File: src/rtl/sreg_seq.sv
// rtl/sreg_seq.sv - job-level sequencer expanding cfg/readout/readback jobs into sreg_ctrl opcodes
// Fetches config words from a sync RAM, streams readout words with backpressure, aborts stuck commands.
module sreg_seq #(
  parameter int NPIX_MAX = 64,
  parameter int DW       = 42,
  parameter int TMO      = 255,
  localparam int NW      = $clog2(NPIX_MAX) + 1,
  localparam int AW      = $clog2(NPIX_MAX),
  localparam int TW      = $clog2(TMO + 1)
) (
  input  logic          clk,
  input  logic          rst_n,
  input  logic          job_valid,
  output logic          job_ready,
  input  logic [1:0]    job_op,
  input  logic [NW-1:0] job_npix,
  input  logic          job_pclk,
  output logic          cfg_req,
  output logic [AW-1:0] cfg_addr,
  input  logic [DW-1:0] cfg_data,
  output logic          cmd_valid,
  output logic [2:0]    cmd,
  output logic [DW-1:0] cmd_data,
  input  logic          cmd_ready,
  input  logic [DW-1:0] sreg_data,
  output logic          rd_valid,
  output logic [DW-1:0] rd_data,
  output logic          rd_last,
  input  logic          rd_ready,
  output logic          busy,
  output logic          done,
  output logic          err,
  output logic [1:0]    err_code
);

  localparam logic [1:0] OP_CFG  = 2'b00;
  localparam logic [1:0] OP_READ = 2'b01;
  localparam logic [1:0] OP_SREG = 2'b10;

  localparam logic [2:0] C_PIX_WRITE    = 3'b000;
  localparam logic [2:0] C_PIX_READ     = 3'b001;
  localparam logic [2:0] C_PIX_READ_END = 3'b010;
  localparam logic [2:0] C_PCLK0        = 3'b011;
  localparam logic [2:0] C_PCLK1        = 3'b100;
  localparam logic [2:0] C_SREG_READ    = 3'b111;

  typedef enum logic [2:0] {
    S_IDLE, S_FETCH, S_ISSUE, S_WAIT_LOW, S_WAIT_DONE, S_PUSH, S_TAIL, S_FIN
  } state_t;

  state_t          state, state_n;
  logic [1:0]      op_r;
  logic [NW-1:0]   npix_r;
  logic            pclk_r;
  logic [NW-1:0]   idx;
  logic            fetch_ph;
  logic            tail_r;
  logic [TW-1:0]   tmo_cnt;
  logic [2:0]      cmd_r;
  logic [DW-1:0]   cmd_data_r;
  logic [DW-1:0]   rd_data_r;
  logic [1:0]      err_code_r;

  logic job_ill, last, tmo_hit, complete, tmo_abort;

  assign job_ill  = (job_op == 2'b11) ||
                    ((job_op != OP_SREG) && ((job_npix == '0) || (job_npix > NW'(NPIX_MAX))));
  assign last     = (idx == npix_r - NW'(1));
  assign tmo_hit  = (tmo_cnt >= TW'(TMO - 1));
  assign complete = (state == S_WAIT_DONE) && cmd_ready;
  // Completion takes priority over a timeout landing in the same cycle.
  assign tmo_abort = tmo_hit && ((state == S_WAIT_LOW) || ((state == S_WAIT_DONE) && !cmd_ready));

  assign cfg_addr = idx[AW-1:0];
  assign cmd      = cmd_r;
  assign cmd_data = cmd_data_r;
  assign rd_data  = rd_data_r;
  assign err_code = err_code_r;

  always_comb begin
    state_n   = state;
    job_ready = 1'b0;
    cfg_req   = 1'b0;
    cmd_valid = 1'b0;
    rd_valid  = 1'b0;
    rd_last   = 1'b0;
    busy      = 1'b1;
    done      = 1'b0;
    err       = 1'b0;
    case (state)
      S_IDLE: begin
        job_ready = 1'b1;
        busy      = 1'b0;
        if (job_valid) begin
          if (job_ill)               state_n = S_FIN;
          else if (job_op == OP_CFG) state_n = S_FETCH;
          else                       state_n = S_ISSUE;
        end
      end
      S_FETCH: begin
        cfg_req = !fetch_ph;
        if (fetch_ph) state_n = S_ISSUE;
      end
      S_ISSUE, S_TAIL: begin
        cmd_valid = 1'b1;
        if (cmd_ready) state_n = S_WAIT_LOW;
      end
      S_WAIT_LOW: begin
        if (tmo_abort)       state_n = S_FIN;
        else if (!cmd_ready) state_n = S_WAIT_DONE;
      end
      S_WAIT_DONE: begin
        if (complete) begin
          if (tail_r)                state_n = S_FIN;
          else if (op_r == OP_CFG)   state_n = last ? S_TAIL : S_FETCH;
          else                       state_n = S_PUSH;
        end else if (tmo_abort) begin
          state_n = S_FIN;
        end
      end
      S_PUSH: begin
        rd_valid = 1'b1;
        rd_last  = last;
        if (rd_ready) begin
          if (!last)                state_n = S_ISSUE;
          else if (op_r == OP_READ) state_n = S_TAIL;
          else                      state_n = S_FIN;
        end
      end
      S_FIN: begin
        busy    = 1'b0;
        done    = 1'b1;
        err     = (err_code_r != 2'b00);
        state_n = S_IDLE;
      end
      default: state_n = S_IDLE;
    endcase
  end

  always_ff @(posedge clk or negedge rst_n) begin
    if (!rst_n) begin
      state      <= S_IDLE;
      op_r       <= '0;
      npix_r     <= '0;
      pclk_r     <= 1'b0;
      idx        <= '0;
      fetch_ph   <= 1'b0;
      tail_r     <= 1'b0;
      tmo_cnt    <= '0;
      cmd_r      <= '0;
      cmd_data_r <= '0;
      rd_data_r  <= '0;
      err_code_r <= '0;
    end else begin
      state <= state_n;
      case (state)
        S_IDLE: begin
          if (job_valid) begin
            op_r       <= job_op;
            npix_r     <= (job_op == OP_SREG) ? NW'(1) : job_npix;
            pclk_r     <= job_pclk;
            idx        <= '0;
            fetch_ph   <= 1'b0;
            tail_r     <= 1'b0;
            err_code_r <= job_ill ? 2'b01 : 2'b00;
            if (!job_ill && (job_op != OP_CFG)) begin
              cmd_r      <= (job_op == OP_SREG) ? C_SREG_READ : C_PIX_READ;
              cmd_data_r <= '0;
            end
          end
        end
        S_FETCH: begin
          fetch_ph <= !fetch_ph;
          if (fetch_ph) begin
            cmd_r      <= C_PIX_WRITE;
            cmd_data_r <= cfg_data;
          end
        end
        S_ISSUE, S_TAIL: begin
          if (cmd_ready) tmo_cnt <= '0;
        end
        S_WAIT_LOW, S_WAIT_DONE: begin
          tmo_cnt <= tmo_cnt + TW'(1);
          if (complete) begin
            if (!tail_r) begin
              if (op_r == OP_CFG) begin
                if (last) begin
                  tail_r     <= 1'b1;
                  cmd_r      <= pclk_r ? C_PCLK1 : C_PCLK0;
                  cmd_data_r <= '0;
                end else begin
                  idx <= idx + NW'(1);
                end
              end else begin
                rd_data_r <= sreg_data;
              end
            end
          end else if (tmo_abort) begin
            err_code_r <= 2'b10;
          end
        end
        S_PUSH: begin
          if (rd_ready) begin
            if (!last) begin
              idx <= idx + NW'(1);
            end else if (op_r == OP_READ) begin
              tail_r     <= 1'b1;
              cmd_r      <= C_PIX_READ_END;
              cmd_data_r <= '0;
            end
          end
        end
        default: ;
      endcase
    end
  end

endmodule

File: config.mk
export PLATFORM = asap7
export DESIGN_NAME = sreg_seq
export DESIGN_NICKNAME = d
export VERILOG_FILES = /design/src/rtl/sreg_seq.sv
export SDC_FILE = /design/constraint.sdc
export NUM_CORES = 1
export LEC_CHECK = 0
export BUFFER_PORTS_ARGS = -buffer_cell BUFx2_ASAP7_75t_R
export CELL_PAD_IN_SITES_DETAIL_PLACEMENT = 0
export CELL_PAD_IN_SITES_GLOBAL_PLACEMENT = 2
export CORE_MARGIN = 1.2
export CORE_UTILIZATION = 34
export CORNER = BC
export CTS_BUF_LIST = BUFx16f_ASAP7_75t_R
export DETAILED_ROUTE_END_ITERATION = 10
export PLACE_DENSITY_LB_ADDON = 0.1
export SYNTH_ARGS = -nofsm -noshare
export SYNTH_HDL_FRONTEND = slang
export SYNTH_SLANG_ARGS = --single-unit
File: constraint.sdc
# times in ps, capacitances in fF
create_clock -name clk -period 320 [get_ports clk]
set_input_delay 48 -clock clk [delete_from_list [all_inputs] [get_ports clk]]
set_output_delay 48 -clock clk [all_outputs]
set_load 0.5 [all_outputs]
# After elaboration in Yosys (flattened, before gate mapping)
# Cells that the tools add are included.
[totals]
register_bits = 119
latchBits = 0
mem_bits_rw = 0
rom_bits = 0
input_bits = 99
out_inout_bits = 103
elab_cells = 153
memories = 0
[op_classes]
n_addsub = 3
multipliers = 0
div = 0
order_cmp = 2
n_eq_ne = 27
shift = 0
mux = 73
bitwise_logic = 2
n_reduce_logical = 34
[op_table]
columns = ["cell", "count"]
rows = [
  ["$mux 42", 10],
  ["$pmux 42 s4", 1],
  ["$mux 3", 25],
  ["$mux 7", 7],
  ["$ne 2x2->1 const B", 14],
  ["$pmux 3 s7", 1],
  ["$pmux 7 s3", 1],
  ["$mux 1", 18],
  ["$reduce_and 6->1", 3],
  ["$pmux 8 s2", 1],
  ["$eq 3x3->1 const B", 4],
  ["$pmux 3 s4", 1],
  ["$reduce_and 11->1", 1],
  ["$reduce_bool 2->1", 5],
  ["$add 8x1->8 const B", 1],
  ["$ge 8x8->1 const B", 1],
  ["$mux 2", 4],
  ["$mux 8", 1],
  ["$reduce_and 4->1", 2],
  ["$add 7x1->7 const B", 1],
  ["$eq 7x7->1", 1],
  ["$gt 7x7->1 const B", 1],
  ["$logic_not 7->1", 1],
  ["$sub 7x1->7 const B", 1],
  ["18 further kinds", 35],
]

# Longest topological paths before layout
# Gate-level depths: netlist of the first run.
[logic_depth]
word_depth = 9
depth_mapped = 9
depth_no_buf = 6

# Worst setup path after synthesis of the first run
# OpenSTA, ideal clock, no wires.
[synth_path]
kind = "reg-to-reg"
from = "register npix_r[0]"
to = "register idx[6]"
setup_ps = 15.0
arrival_time_ps = 230.7
required_ps = 305.0
setup_slack_ps = 74.3
stages_incl_launch_ff = 9
n_path_buf = 2
synth_period_minus_slack_ps = 245.7
cell_sequence = "DFFASRHQNx1 AND5x2 XNOR2x2 AO211x2 AO32x1 BUFx6f BUFx12f OR5x1 OAI21x1"
[synth_via]
elab_chain_len = 7
word_cells_on_any_way = 8
cone_classes = "add/sub (1); eq/ne (1); mux (6)"
[synth_rtl]
columns = ["item", "line_no", "source"]
rows = [
  ["start, declared", "53", "logic [NW-1:0] npix_r;"],
  ["start signal, assigned", "160", "npix_r <= (job_op == OP_SREG) ? NW'(1) : job_npix;"],
  ["$sub 7x1->7 *", "68", "assign last = (idx == npix_r - NW'(1));"],
  ["$eq 7x7->1 *", "68", ""],
  ["$mux 7 *", "n/a", ""],
  ["$mux 7 (3 in a row)", "n/a", ""],
  ["$pmux 7 s3 *", "n/a", ""],
  ["end signal, assigned", "192", "idx <= idx + NW'(1);"],
  ["end signal, assigned", "205", "idx <= idx + NW'(1);"],
  ["end, declared", "55", "logic [NW-1:0] idx;"],
]
# Mark *: on every way between the ends. The rest lies on a longest branch, timed or not. The select of a mux whose other input is x is not followed.
# A chain may end at the register's enable or synchronous reset.

# Final worst setup path of the first run
[layout_path]
from = "register state[1]"
to = "register cmd_data_r[21] (netlist: cmd_data[21])"
[layout_via]
elab_chain_len = 4
word_cells_on_any_way = 20
cone_classes = "eq/ne (14); mux (1); reduce/logical (5)"
[layout_rtl]
columns = ["item", "line_no", "source"]
rows = [
  ["start, declared", "51", "state_t state, state_n;"],
  ["start signal, assigned", "155", "state <= state_n;"],
  ["$eq 3x3->1 / $eq 3x2->1 (equally long branches)", "70, 156", ""],
  ["$reduce_or 2->1 / $logic_and 1x1->1 (equally long branches)", "156, 70", ""],
  ["$reduce_bool 4->1 (no source line) / $ne 2x2->1 (equally long branches)", "n/a", ""],
  ["$reduce_and 11->1 (no source line)", "n/a", ""],
  ["end signal, assigned", "176", "cmd_data_r <= cfg_data;"],
  ["end, declared", "60", "logic [DW-1:0] cmd_data_r;"],
]
# Parallel ways exist; a longest one is shown, timed or not.

==> metrics.md, run 1 <==
| Metric | Value |
|---|---|
| GR Overflow Total | 0 |
| Core Area | 266 µm² |
| Worst-case clock buffer depth | 2 |
| Final setup viols | 0 |
| Ant diodes | 0 |
| Synth warn | 1 |
| Fin crit share | 93.9% |
| Max stage delay on crit path | 73 ps |
| Critical Path, Cell by Cell | INVx1, OR3x1, AO21x1, AND5x2, BUFx3, AND4x1, AO21x2 |
| Pre-CTS WS | 38.6 ps |
| Unrepaired setup endpoints after global routing | false |
| Clock Latency Late Sink | 56 ps |
| Comb power frac | 46.9% |
| Reg-to-reg critical path startpoint | state[1] |
| DR WL M4 | 224 µm |
| Fmax | 3330 MHz |
| Critical Path RT | 351 ps |
| Status | finished, violations left |
| TritonCTS Buffers | 17 |
| Tightest hold margin | -4.37 ps |
| Violated checks | hold timing |
| Io pins | 202 |
| CTS tree | built |
| Port bufs | 201 |
| Mean area per synthesized cell | 0.141 µm² |
| Sequential fraction of the synthesis area | 48.8% |
| Max-slew headroom | 49.2% |
| Clock skew | 16.3 ps |
| Yosys cell types | 44 |
| Vias per inst | 6.57 |
| DRC Markers | 0 |
| P&R area growth vs syn | 29.6% |
| Critical Path AT | 331 ps |
| Non-Filler Instances | 1095 |
| HP Class | in2async |
| Clock Pin Slew Worst Setup and Hold Paths | 10 ps |
| First-pass GRT wire length | 3670 µm |
| Synthesized cell area | 92.4 µm² |
| Pleak | 59.2 nW |
| M2 WL | 927 µm |
| Yosys reg bits | 119 |
| Fill count | 1406 |
| Max-slew violations | 0 |
| Design internal power | 2.07 mW |
| Via count | 7194 |
| Type of the worst setup path | reg2reg |
| Placed cells | 1064 |
| DR WL M3 | 1050 µm |
| H-tree Lvls | 4 |
| R2R Setup Slk | 19 ps |
| Hold Buf Count CTS | 0 |
| Die Area | 357 µm² |
| Post-route ant nets | 0 |
| Initial DRT Pass Iterations | 4 |
| Mapped Cells | 653 |
| Vias in the first global route | 6790 |
| Switching Share | 39.0% |
| Fin area | 120 µm² |
| Worst Path Max Fanout | 32 |
| Period minus WS final | 301 ps |
| Max Cap Viol | 0 |
| CP Launch Type | flip-flop |
| Detailed placer's ending HPWL | 1750 µm |
| Origin of the worst setup path | state[1] |
| Share of cells above drive strength 1 | 34.3% |
| Clk sinks | 119 |
| WP buf/inv | 2 |
| Die X | 18.9 µm |
| Switch Pwr | 1.32 mW |
| Worst-Margin Slew | 163 ps |
| Cts repair resizes | 0 |
| Power Density | 28400 nW/µm² |
| Starting Density | 34.7% |
| DP Area | 113 µm² |
| Die height | 18.9 µm |
| GRT Resource Usage Total | 7.92% |
| Setup crit end kind | flip-flop |
| Routed Wire Length | 2330 µm |
| Clock Power Share | 23.6% |
| Setup TNS | 0 ps |
| Placer Congestion | 0.570 |
| Sequential power share | 29.5% |
| DR iter-0 viols | 177 |
| Crit-path leading delay family | simple AND/OR/NAND/NOR gates |
| Largest net degree at the start of global routing | 55 |
| CTS Root Cell | BUFx16f |
| Postcts setup bufs | 0 |
| Max IR drop VDD | 10.1 mV |
| Row cnt | 60 |
| Wire per inst | 2.13 µm |
| Critical-path top delay cell | DFFASRHQNx1 |
| Layout Nets | 1062 |
| Final Worst Setup Slack | 19.4 ps |
| Hold Violations, Final | 2 |
-- registers in the layout, summed over array words and instances, names as in the netlist --
name / flops
cmd_data: 42
rd_data: 42
tmo_cnt: 8
idx: 7
npix_r: 7
cmd: 3
state: 3
err_code: 2
op_r: 2
fetch_ph: 1
pclk_r: 1
tail_r: 1
-- worst paths after layout --
kind / end / depth (start not counted)
max in group asynchronous: cmd_data[34] / 2
setup reg to reg: cmd_data[21] / 7
min in group clk: rd_data[11] / 2
hold reg to reg: cmd[1] / 1
hold / removal: rd_data[41] / 1
setup / recovery: cmd_data[21] / 7
-- through the flow --
| step | total power, mW | utilization (%) | hold WS [ps] |
|---|---|---|---|
| after floorplan | 2.30 | - | 31.1 |
| after CTS | 3.42 | 45.0 | 10.0 |
| after global placement | 2.60 | 42.6 | 39.2 |
| final | 3.40 | 45.0 | -4.37 |
| after detailed placement | 2.61 | 42.6 | 39.6 |
| after global routing | 3.53 | 45.0 | 0.959 |
-- cells by family (layout without fill, tap and decap cells) --
kind of cell	count (synthesis)	count (layout)	synth area share [%]
AOI/OAI and AO/OA	161	161	18.1
other	1	119	0.0473
buffers and inverters	160	364	9.93
and+or+nand+nor	201	201	21.2
DFF	119	119	48.8
xor gates and xnor gates	11	11	1.93
-- power by group through the flow --
stage	clock network, mW	registers [mW]	logic, mW
final	0.803	1.00	1.59
after global routing	0.831	1.02	1.68
after CTS	0.806	1.01	1.61
after detailed placement	0	1.01	1.60
after global placement	0	1.01	1.59
after floorplan	0	0.965	1.34
-- synthesized netlist by cell type --
cell type | number | share of area [%]
OAI22x1 | 1 | 0.16
OR5x1 | 1 | 0.13
BUFx2 | 27 | 2.1
AND3x2 | 1 | 0.11
OAI21x1 | 14 | 1.8
AND3x1 | 18 | 1.7
BUFx4f | 5 | 0.63
DFFASRHQNx1 | 119 | 49
NOR2x1 | 54 | 5.1
AO221x1 | 1 | 0.16
OR2x2 | 6 | 0.57
NAND2x2 | 2 | 0.32
AND2x4 | 1 | 0.16
BUFx6f | 6 | 0.95
AND5x2 | 2 | 0.63
OA21x2 | 7 | 0.77
AO211x2 | 1 | 0.25
AOI221x1 | 2 | 0.44
TIEHIx1 | 1 | 0.047
AO31x2 | 1 | 0.25
AO21x2 | 40 | 4.4
OR4x1 | 7 | 0.77
NAND3x2 | 1 | 0.32
XNOR2x2 | 7 | 1.2
BUFx3 | 4 | 0.38
BUFx12f | 1 | 0.28
OA211x2 | 2 | 0.25
AND4x1 | 51 | 5.6
INVx2 | 1 | 0.063
XOR2x2 | 3 | 0.52
NAND3x1 | 2 | 0.35
INVx1 | 116 | 5.5
AO32x1 | 5 | 0.63
XNOR2x1 | 1 | 0.19
AND2x2 | 11 | 1.0
OR3x1 | 25 | 2.4
NOR3x1 | 2 | 0.35
AOI22x1 | 1 | 0.16
AND5x1 | 1 | 0.13
AOI211x1 | 3 | 0.57
NAND2x1 | 16 | 1.5
AOI21x1 | 8 | 1.0
AO21x1 | 74 | 7.0
OA31x2 | 1 | 0.24
-- cells in the final DEF, fill, tap and decap left out, types with 2 or more instances in the layout --
cell         count
AND2x2          11
AND3x1          18
AND4x1          50
AND5x2           2
AO21x1          74
AO21x2          40
AO32x1           5
AOI211x1         3
AOI21x1          8
AOI221x1         2
BUFx16f         17
BUFx2          200
BUFx3           12
BUFx6f           4
DFFASRHQNx1    119
INVx1          117
INVx2            6
INVx3            3
INVx4            2
INVx5            3
NAND2x1         16
NAND2x2          2
NAND3x1          2
NOR2x1          54
NOR3x1           2
OA211x2          2
OA21x2           7
OAI21x1         14
OR2x2            6
OR3x1           25
OR4x1            7
TIEHIx1        119
XNOR2x2          7
XOR2x2           3
-- area by class of cell --
cell class / instances / area (µm²) / area share, %
sequential: 119 / 45.1 / 37.7
multi-input combinational: 373 / 38.1 / 31.8
timing repair buffer: 216 / 16.2 / 13.5
clock buffer: 17 / 5.45 / 4.55
tie: 119 / 5.21 / 4.35
inverter: 117 / 5.13 / 4.29
tap: 120 / 3.50 / 2.92
clock inverter: 14 / 1.04 / 0.865
-- layer usage --
layer / vias to the layer above / share of wire [%] / track usage (%)
M1: 2670 / - / -
M2: 3933 / 40 / 18.3
M3: 455 / 45 / 14.4
M4: 136 / 9.6 / 3.13
M5: 0 / 5.6 / 3.28
M6: 0 / 0 / 0
M7: - / 0 / 0
(Power assumes the default switching activity.)
==> run 2, diff against run 1 <==
--- a/config.mk
+++ b/config.mk
@@ -13,6 +13,7 @@
 export CORNER = BC
 export CTS_BUF_LIST = BUFx16f_ASAP7_75t_R
 export DETAILED_ROUTE_END_ITERATION = 10
+export MAX_ROUTING_LAYER = M5
 export PLACE_DENSITY_LB_ADDON = 0.1
 export SYNTH_ARGS = -nofsm -noshare
 export SYNTH_HDL_FRONTEND = slang
==> metrics.md, run 2 (synthesized netlist as in run 1, its figures left out) <==
| Metric | Value |
|---|---|
| CTS Root Cell | BUFx16f (unchanged) |
| Reg2reg end | cmd_data[33] (was cmd_data[21]) |
| GR Overflow Total | 0 (unchanged) |
| DR WL M3 | 997 µm (was 1050 µm) |
| Clock skew | 6.14 ps (was 16.3 ps) |
| Ant diodes | 0 (unchanged) |
| H-tree Lvls | 4 (unchanged) |
| M2 WL | 993 µm (was 927 µm) |
| Reg-to-reg critical path startpoint | state[0] (was state[1]) |
| Commonest cells after routing, fill and taps aside | BUFx2, DFFASRHQNx1, TIEHIx1 (unchanged) |
| Final Worst Setup Slack | 20.3 ps (was 19.4 ps) |
| Clk sinks | 119 (unchanged) |
| Vias per inst | 6.42 (was 6.57) |
| DR WL M4 | 149 µm (was 224 µm) |
| Worst reg2reg path depth | 7 (unchanged) |
| Row cnt | 60 (unchanged) |
| Wire per inst | 2.09 µm (was 2.13 µm) |
| Max-slew violations | 0 (unchanged) |
| Max Cap Viol | 0 (unchanged) |
| Share of cells above drive strength 1 | 34.3% (unchanged) |
| CP Launch Type | flip-flop (unchanged) |
| Initial DRT Pass Iterations | 4 (unchanged) |
| Critical Path AT | 252 ps (was 331 ps) |
| HP Class | in2async (unchanged) |
| Max IR drop VDD | 10.7 mV (was 10.1 mV) |
| Fill count | 1448 (was 1406) |
| Clock Latency Late Sink | 48 ps (was 56 ps) |
| Max-slew headroom | 43.6% (was 49.2%) |
| Vias in the first global route | 6576 (was 6790) |
| Starting Density | 34.7% (unchanged) |
| Worst-case clock buffer depth | 2 (unchanged) |
| Detailed placer's ending HPWL | 1710 µm (was 1750 µm) |
| Setup crit end kind | output pin (was flip-flop) |
| Placer Congestion | 0.630 (was 0.570) |
| Leading cell type in the layout, fill and taps excluded | BUFx2 (unchanged) |
| Via count | 7025 (was 7194) |
| First-pass GRT wire length | 3550 µm (was 3670 µm) |
| Unrepaired setup endpoints after global routing | false (unchanged) |
| Type of the worst setup path | reg2out (was reg2reg) |
| DR iter-0 viols | 184 (was 177) |
| Worst Path Max Fanout | 7 (was 32) |
| Post-route ant nets | 0 (unchanged) |
| Postcts setup bufs | 0 (unchanged) |
| Setup TNS | 0 ps (unchanged) |
| Io pins | 202 (unchanged) |
| Non-Filler Instances | 1095 (unchanged) |
| GRT Resource Usage Total | 10.1% (was 7.92%) |
| CTS tree | built (unchanged) |
| Largest net degree at the start of global routing | 120 (was 55) |
| Worst-Margin Slew | 180 ps (was 163 ps) |
| FF/Latch Area | 45.1 µm² (unchanged) |
| Cts repair resizes | 0 (unchanged) |
| Final Power | 3.39 mW (was 3.40 mW) |
| Fin crit share | 93.7% (was 93.9%) |
| Critical Path RT | 272 ps (was 351 ps) |
| Die X | 18.9 µm (unchanged) |
| Placed cells | 1063 (was 1064) |
| Pleak | 59.6 nW (was 59.2 nW) |
| Core Area | 266 µm² (unchanged) |
| Footprint of the multi-input gates | 38.1 µm² (unchanged) |
| R2R Setup Slk | 27 ps (was 19 ps) |
| Die Area | 357 µm² (unchanged) |
| Layout Nets | 1062 (unchanged) |
| Period minus WS final | 300 ps (was 301 ps) |
| Hold Buf Count CTS | 0 (unchanged) |
| Die height | 18.9 µm (unchanged) |
| TritonCTS Buffers | 17 (unchanged) |
| Status | complete, no violations (was finished, violations left) |
| P&R area growth vs syn | 29.9% (was 29.6%) |
| Pre-CTS WS | 38.5 ps (was 38.6 ps) |
| Fmax | 3340 MHz (was 3330 MHz) |
| Hold Violations, Final | 0 (was 2) |
| Clock Pin Slew Worst Setup and Hold Paths | 10 ps (about the same) |
| Power Density | 28300 nW/µm² (was 28400 nW/µm²) |
| Port bufs | 201 (unchanged) |
| Final setup viols | 0 (unchanged) |
| Final core occ | 45.1% (was 45.0%) |
| Top Layer Used | M5 (unchanged) |
| Routed Wire Length | 2290 µm (was 2330 µm) |
| DRC Markers | 0 (unchanged) |
[run 2: cell types whose count changed in the layout (fill, tap and decap cells not counted)]
cell / change
BUFx16f: +1
BUFx3: -2
BUFx6f: +1
INVx4: -1
INVx5: +1
[run 2: worst max path at each step]
stage | startpoint | end | cells past startpoint
2_1_floorplan | npix_r[0] | idx[6] | 8
3_3_place_gp | state[0] | cmd_data[25] | 7
3_5_place_dp | state[0] | cmd_data[34] | 7
4_1_cts | npix_r[0] | rd_last | 6
5_1_grt | npix_r[0] | rd_last | 6
6_report | npix_r[0] | rd_last | 6
[run 2: cell type report]
class	count	area share [%]
clock buffer	17	4.54
clock inverter	14	0.875
inverter	117	4.28
multi-input combinational	373	31.7
sequential	119	37.6
tap	120	2.92
tie	119	4.34
timing repair buffer	216	13.7
[run 2: routing by layer]
layer	track usage, %	vias to the layer above
M4	2.11	131
M3	13.5	416
M7	-	-
M5	3.50	0
M2	19.1	3807
M6	-	0
M1	-	2671
[run 2: stage by stage]
| step | instance area (µm²) | hold slack, ps |
|---|---|---|
| 2_1_floorplan | 97.6 | 31.1 |
| 3_3_place_gp | 113 | 39.7 |
| 3_5_place_dp | 113 | 40.0 |
| 4_1_cts | 120 | 6.74 |
| 5_1_grt | 120 | 8.15 |
| 6_report | 120 | 7.35 |
[run 2: power breakdown]
group,internal (mW),switching [mW]
Sequential,0.807,0.188
Combinational,0.760,0.841
Clock,0.505,0.290
[run 2: critical path, cell delays in order, from the launching register on]
cell,delay [ps]
DFFASRHQNx1,60
AND5x2,36
XNOR2x2,25
AOI211x1,24
OR4x1,37
INVx1,8
BUFx2,13
==> run 3, diff against run 2 <==
--- a/config.mk
+++ b/config.mk
@@ -15,6 +15,7 @@
 export DETAILED_ROUTE_END_ITERATION = 10
 export MAX_ROUTING_LAYER = M5
 export PLACE_DENSITY_LB_ADDON = 0.1
+export RECOVER_POWER = 25
 export SYNTH_ARGS = -nofsm -noshare
 export SYNTH_HDL_FRONTEND = slang
 export SYNTH_SLANG_ARGS = --single-unit
==> metrics.md, run 3 (synthesized netlist as in run 1, its figures left out) <==
| Metric | Value |
|---|---|
| Fin crit share | 93.4% (was 93.7%) |
| Die height | 18.9 µm (unchanged) |
| DRC Markers | 0 (unchanged) |
| Hold Violations, Final | 0 (unchanged) |
| CP Launch Type | flip-flop (unchanged) |
| Placer Congestion | 0.630 (unchanged) |
| Port bufs | 201 (unchanged) |
| Post-route ant nets | 0 (unchanged) |
| Vias per inst | 6.39 (was 6.42) |
| GRT Resource Usage Total | 10.1% (unchanged) |
| Max-slew headroom | 18.2% (was 43.6%) |
| DR iter-0 viols | 185 (was 184) |
| GR Util M3 | 13.5% (unchanged) |
| Worst-Margin Slew | 262 ps (was 180 ps) |
| HP Class | in2reg (was in2async) |
| Clk sinks | 119 (unchanged) |
| Cts repair resizes | 0 (unchanged) |
| Pleak | 59.2 nW (was 59.6 nW) |
| Leading cell type in the layout, fill and taps excluded | BUFx2 (unchanged) |
| Max IR drop VDD | 10.7 mV (about the same) |
| Wire per inst | 2.09 µm (about the same) |
| Fmax | 3350 MHz (was 3340 MHz) |
| Final core occ | 45.0% (was 45.1%) |
| Postcts setup bufs | 0 (unchanged) |
| Status | complete, no violations (unchanged) |
| Clock Latency Late Sink | 47 ps (was 48 ps) |
| CTS tree | built (unchanged) |
| Routed Wire Length | 2290 µm (about the same) |
| Vias in the first global route | 6576 (unchanged) |
| H-tree Lvls | 4 (unchanged) |
| CTS Root Cell | BUFx16f (unchanged) |
| Worst Path Max Fanout | 7 (unchanged) |
| Fill count | 1450 (was 1448) |
| Final setup viols | 0 (unchanged) |
| Critical Path AT | 251 ps (was 252 ps) |
| GR peak layer | M2 (unchanged) |
| GR Overflow Total | 0 (unchanged) |
| Core Area | 266 µm² (unchanged) |
| Die Area | 357 µm² (unchanged) |
| Max-slew violations | 0 (unchanged) |
| GR Layer Usage M2 | 19.1% (unchanged) |
| Power Density | 28300 nW/µm² (about the same) |
| Detailed placer's ending HPWL | 1710 µm (unchanged) |
| P&R area growth vs syn | 29.6% (was 29.9%) |
| Setup TNS | 0 ps (unchanged) |
| Clock skew | 5.70 ps (was 6.14 ps) |
| Critical Path RT | 272 ps (about the same) |
| Period minus WS final | 299 ps (was 300 ps) |
| Setup crit end kind | output pin (unchanged) |
| Largest net degree at the start of global routing | 120 (unchanged) |
| Clock Pin Slew Worst Setup and Hold Paths | 11 ps (was 10 ps) |
| Commonest cells after routing, fill and taps aside | BUFx2, DFFASRHQNx1, TIEHIx1 (unchanged) |
| Layout Nets | 1062 (unchanged) |
| Unrepaired setup endpoints after global routing | false (unchanged) |
| Type of the worst setup path | reg2out (unchanged) |
| Initial DRT Pass Iterations | 4 (unchanged) |
| Via count | 7001 (was 7025) |
| TritonCTS Buffers | 17 (unchanged) |
| Worst-case clock buffer depth | 2 (unchanged) |
| Starting Density | 34.7% (unchanged) |
| First-pass GRT wire length | 3550 µm (unchanged) |
| Io pins | 202 (unchanged) |
| Hold Buf Count CTS | 0 (unchanged) |
| Share of cells above drive strength 1 | 34.3% (unchanged) |
| Max Cap Viol | 0 (unchanged) |
| Row cnt | 60 (unchanged) |
| Die X | 18.9 µm (unchanged) |
| Ant diodes | 0 (unchanged) |
| GR Util M4 | 2.11% (unchanged) |
## run 3: changes by cell type in the layout (fill, tap and decap cells not counted)
| cell | delta |
|---|---|
| BUFx2 | +3 |
| BUFx3 | -1 |
| BUFx6f | -1 |
| BUFx16f | -1 |
## run 3: area by class of cell
| cell class | count | area (µm²) | area share (%) |
|---|---|---|---|
| repair buffers | 216 | 16.2 | 13.5 |
| clock inverters | 14 | 1.05 | 0.877 |
| clock buffers | 17 | 5.45 | 4.56 |
| flip-flops and latches | 119 | 45.1 | 37.7 |
| tie cells | 119 | 5.21 | 4.35 |
| inverters | 117 | 5.13 | 4.29 |
| multi-input cells | 373 | 38.1 | 31.8 |
| well taps | 120 | 3.50 | 2.92 |
## run 3: where the power goes
| part | internal (mW) | switching [mW] | leakage, nW |
|---|---|---|---|
| clock network | 0.505 | 0.290 | 6.26 |
| registers | 0.808 | 0.188 | 13.1 |
| logic | 0.758 | 0.839 | 39.8 |
## run 3: stage by stage
stage	hold slack (ps)	setup WS (ps)	total power [mW]	std cells	area, µm²
final	12.4	21.2	3.39	1095	120
after global routing	8.40	9.69	3.53	1095	120
after CTS	6.74	21.1	3.42	1094	120
after detailed placement	40.0	38.5	2.61	1063	113
after global placement	39.7	43.1	2.60	1063	113
after floorplan	31.1	74.3	2.30	771	97.6
## run 3: metal layers
| layer | up-vias | share of wire (%) | wire length, µm |
|---|---|---|---|
| M1 | 2671 | - | - |
| M2 | 3804 | 43 | 995 |
| M7 | - | 0 | 0 |
| M6 | 0 | 0 | 0 |
| M3 | 393 | 44 | 1000 |
| M4 | 133 | 6.3 | 144 |
| M5 | 0 | 6.3 | 145 |
## run 3: worst max-delay path, cell delays in order (launching register included)
cell	delay, ps
DFFASRHQNx1	60
AND5x2	36
XNOR2x2	25
AOI211x1	24
OR4x1	36
INVx1	8
BUFx2	13
## run 3: worst paths after layout
| path | start | end | slack [ps] | cells after the start |
|---|---|---|---|---|
| worst min-delay path | sreg_data[12] | rd_data[12] | 12 | 2 |
| worst max register to register | state[0] | cmd_data[22] | 29 | 7 |
| worst max-delay path | npix_r[0] | rd_last | 21 | 6 |
| min in group asynchronous | rst_n | rd_data[40] | 30 | 2 |
| max in group asynchronous | rst_n | cmd_data[15] | 113 | 3 |
| worst min register to register | cmd[0] | cmd[0] | 40 | 1 |
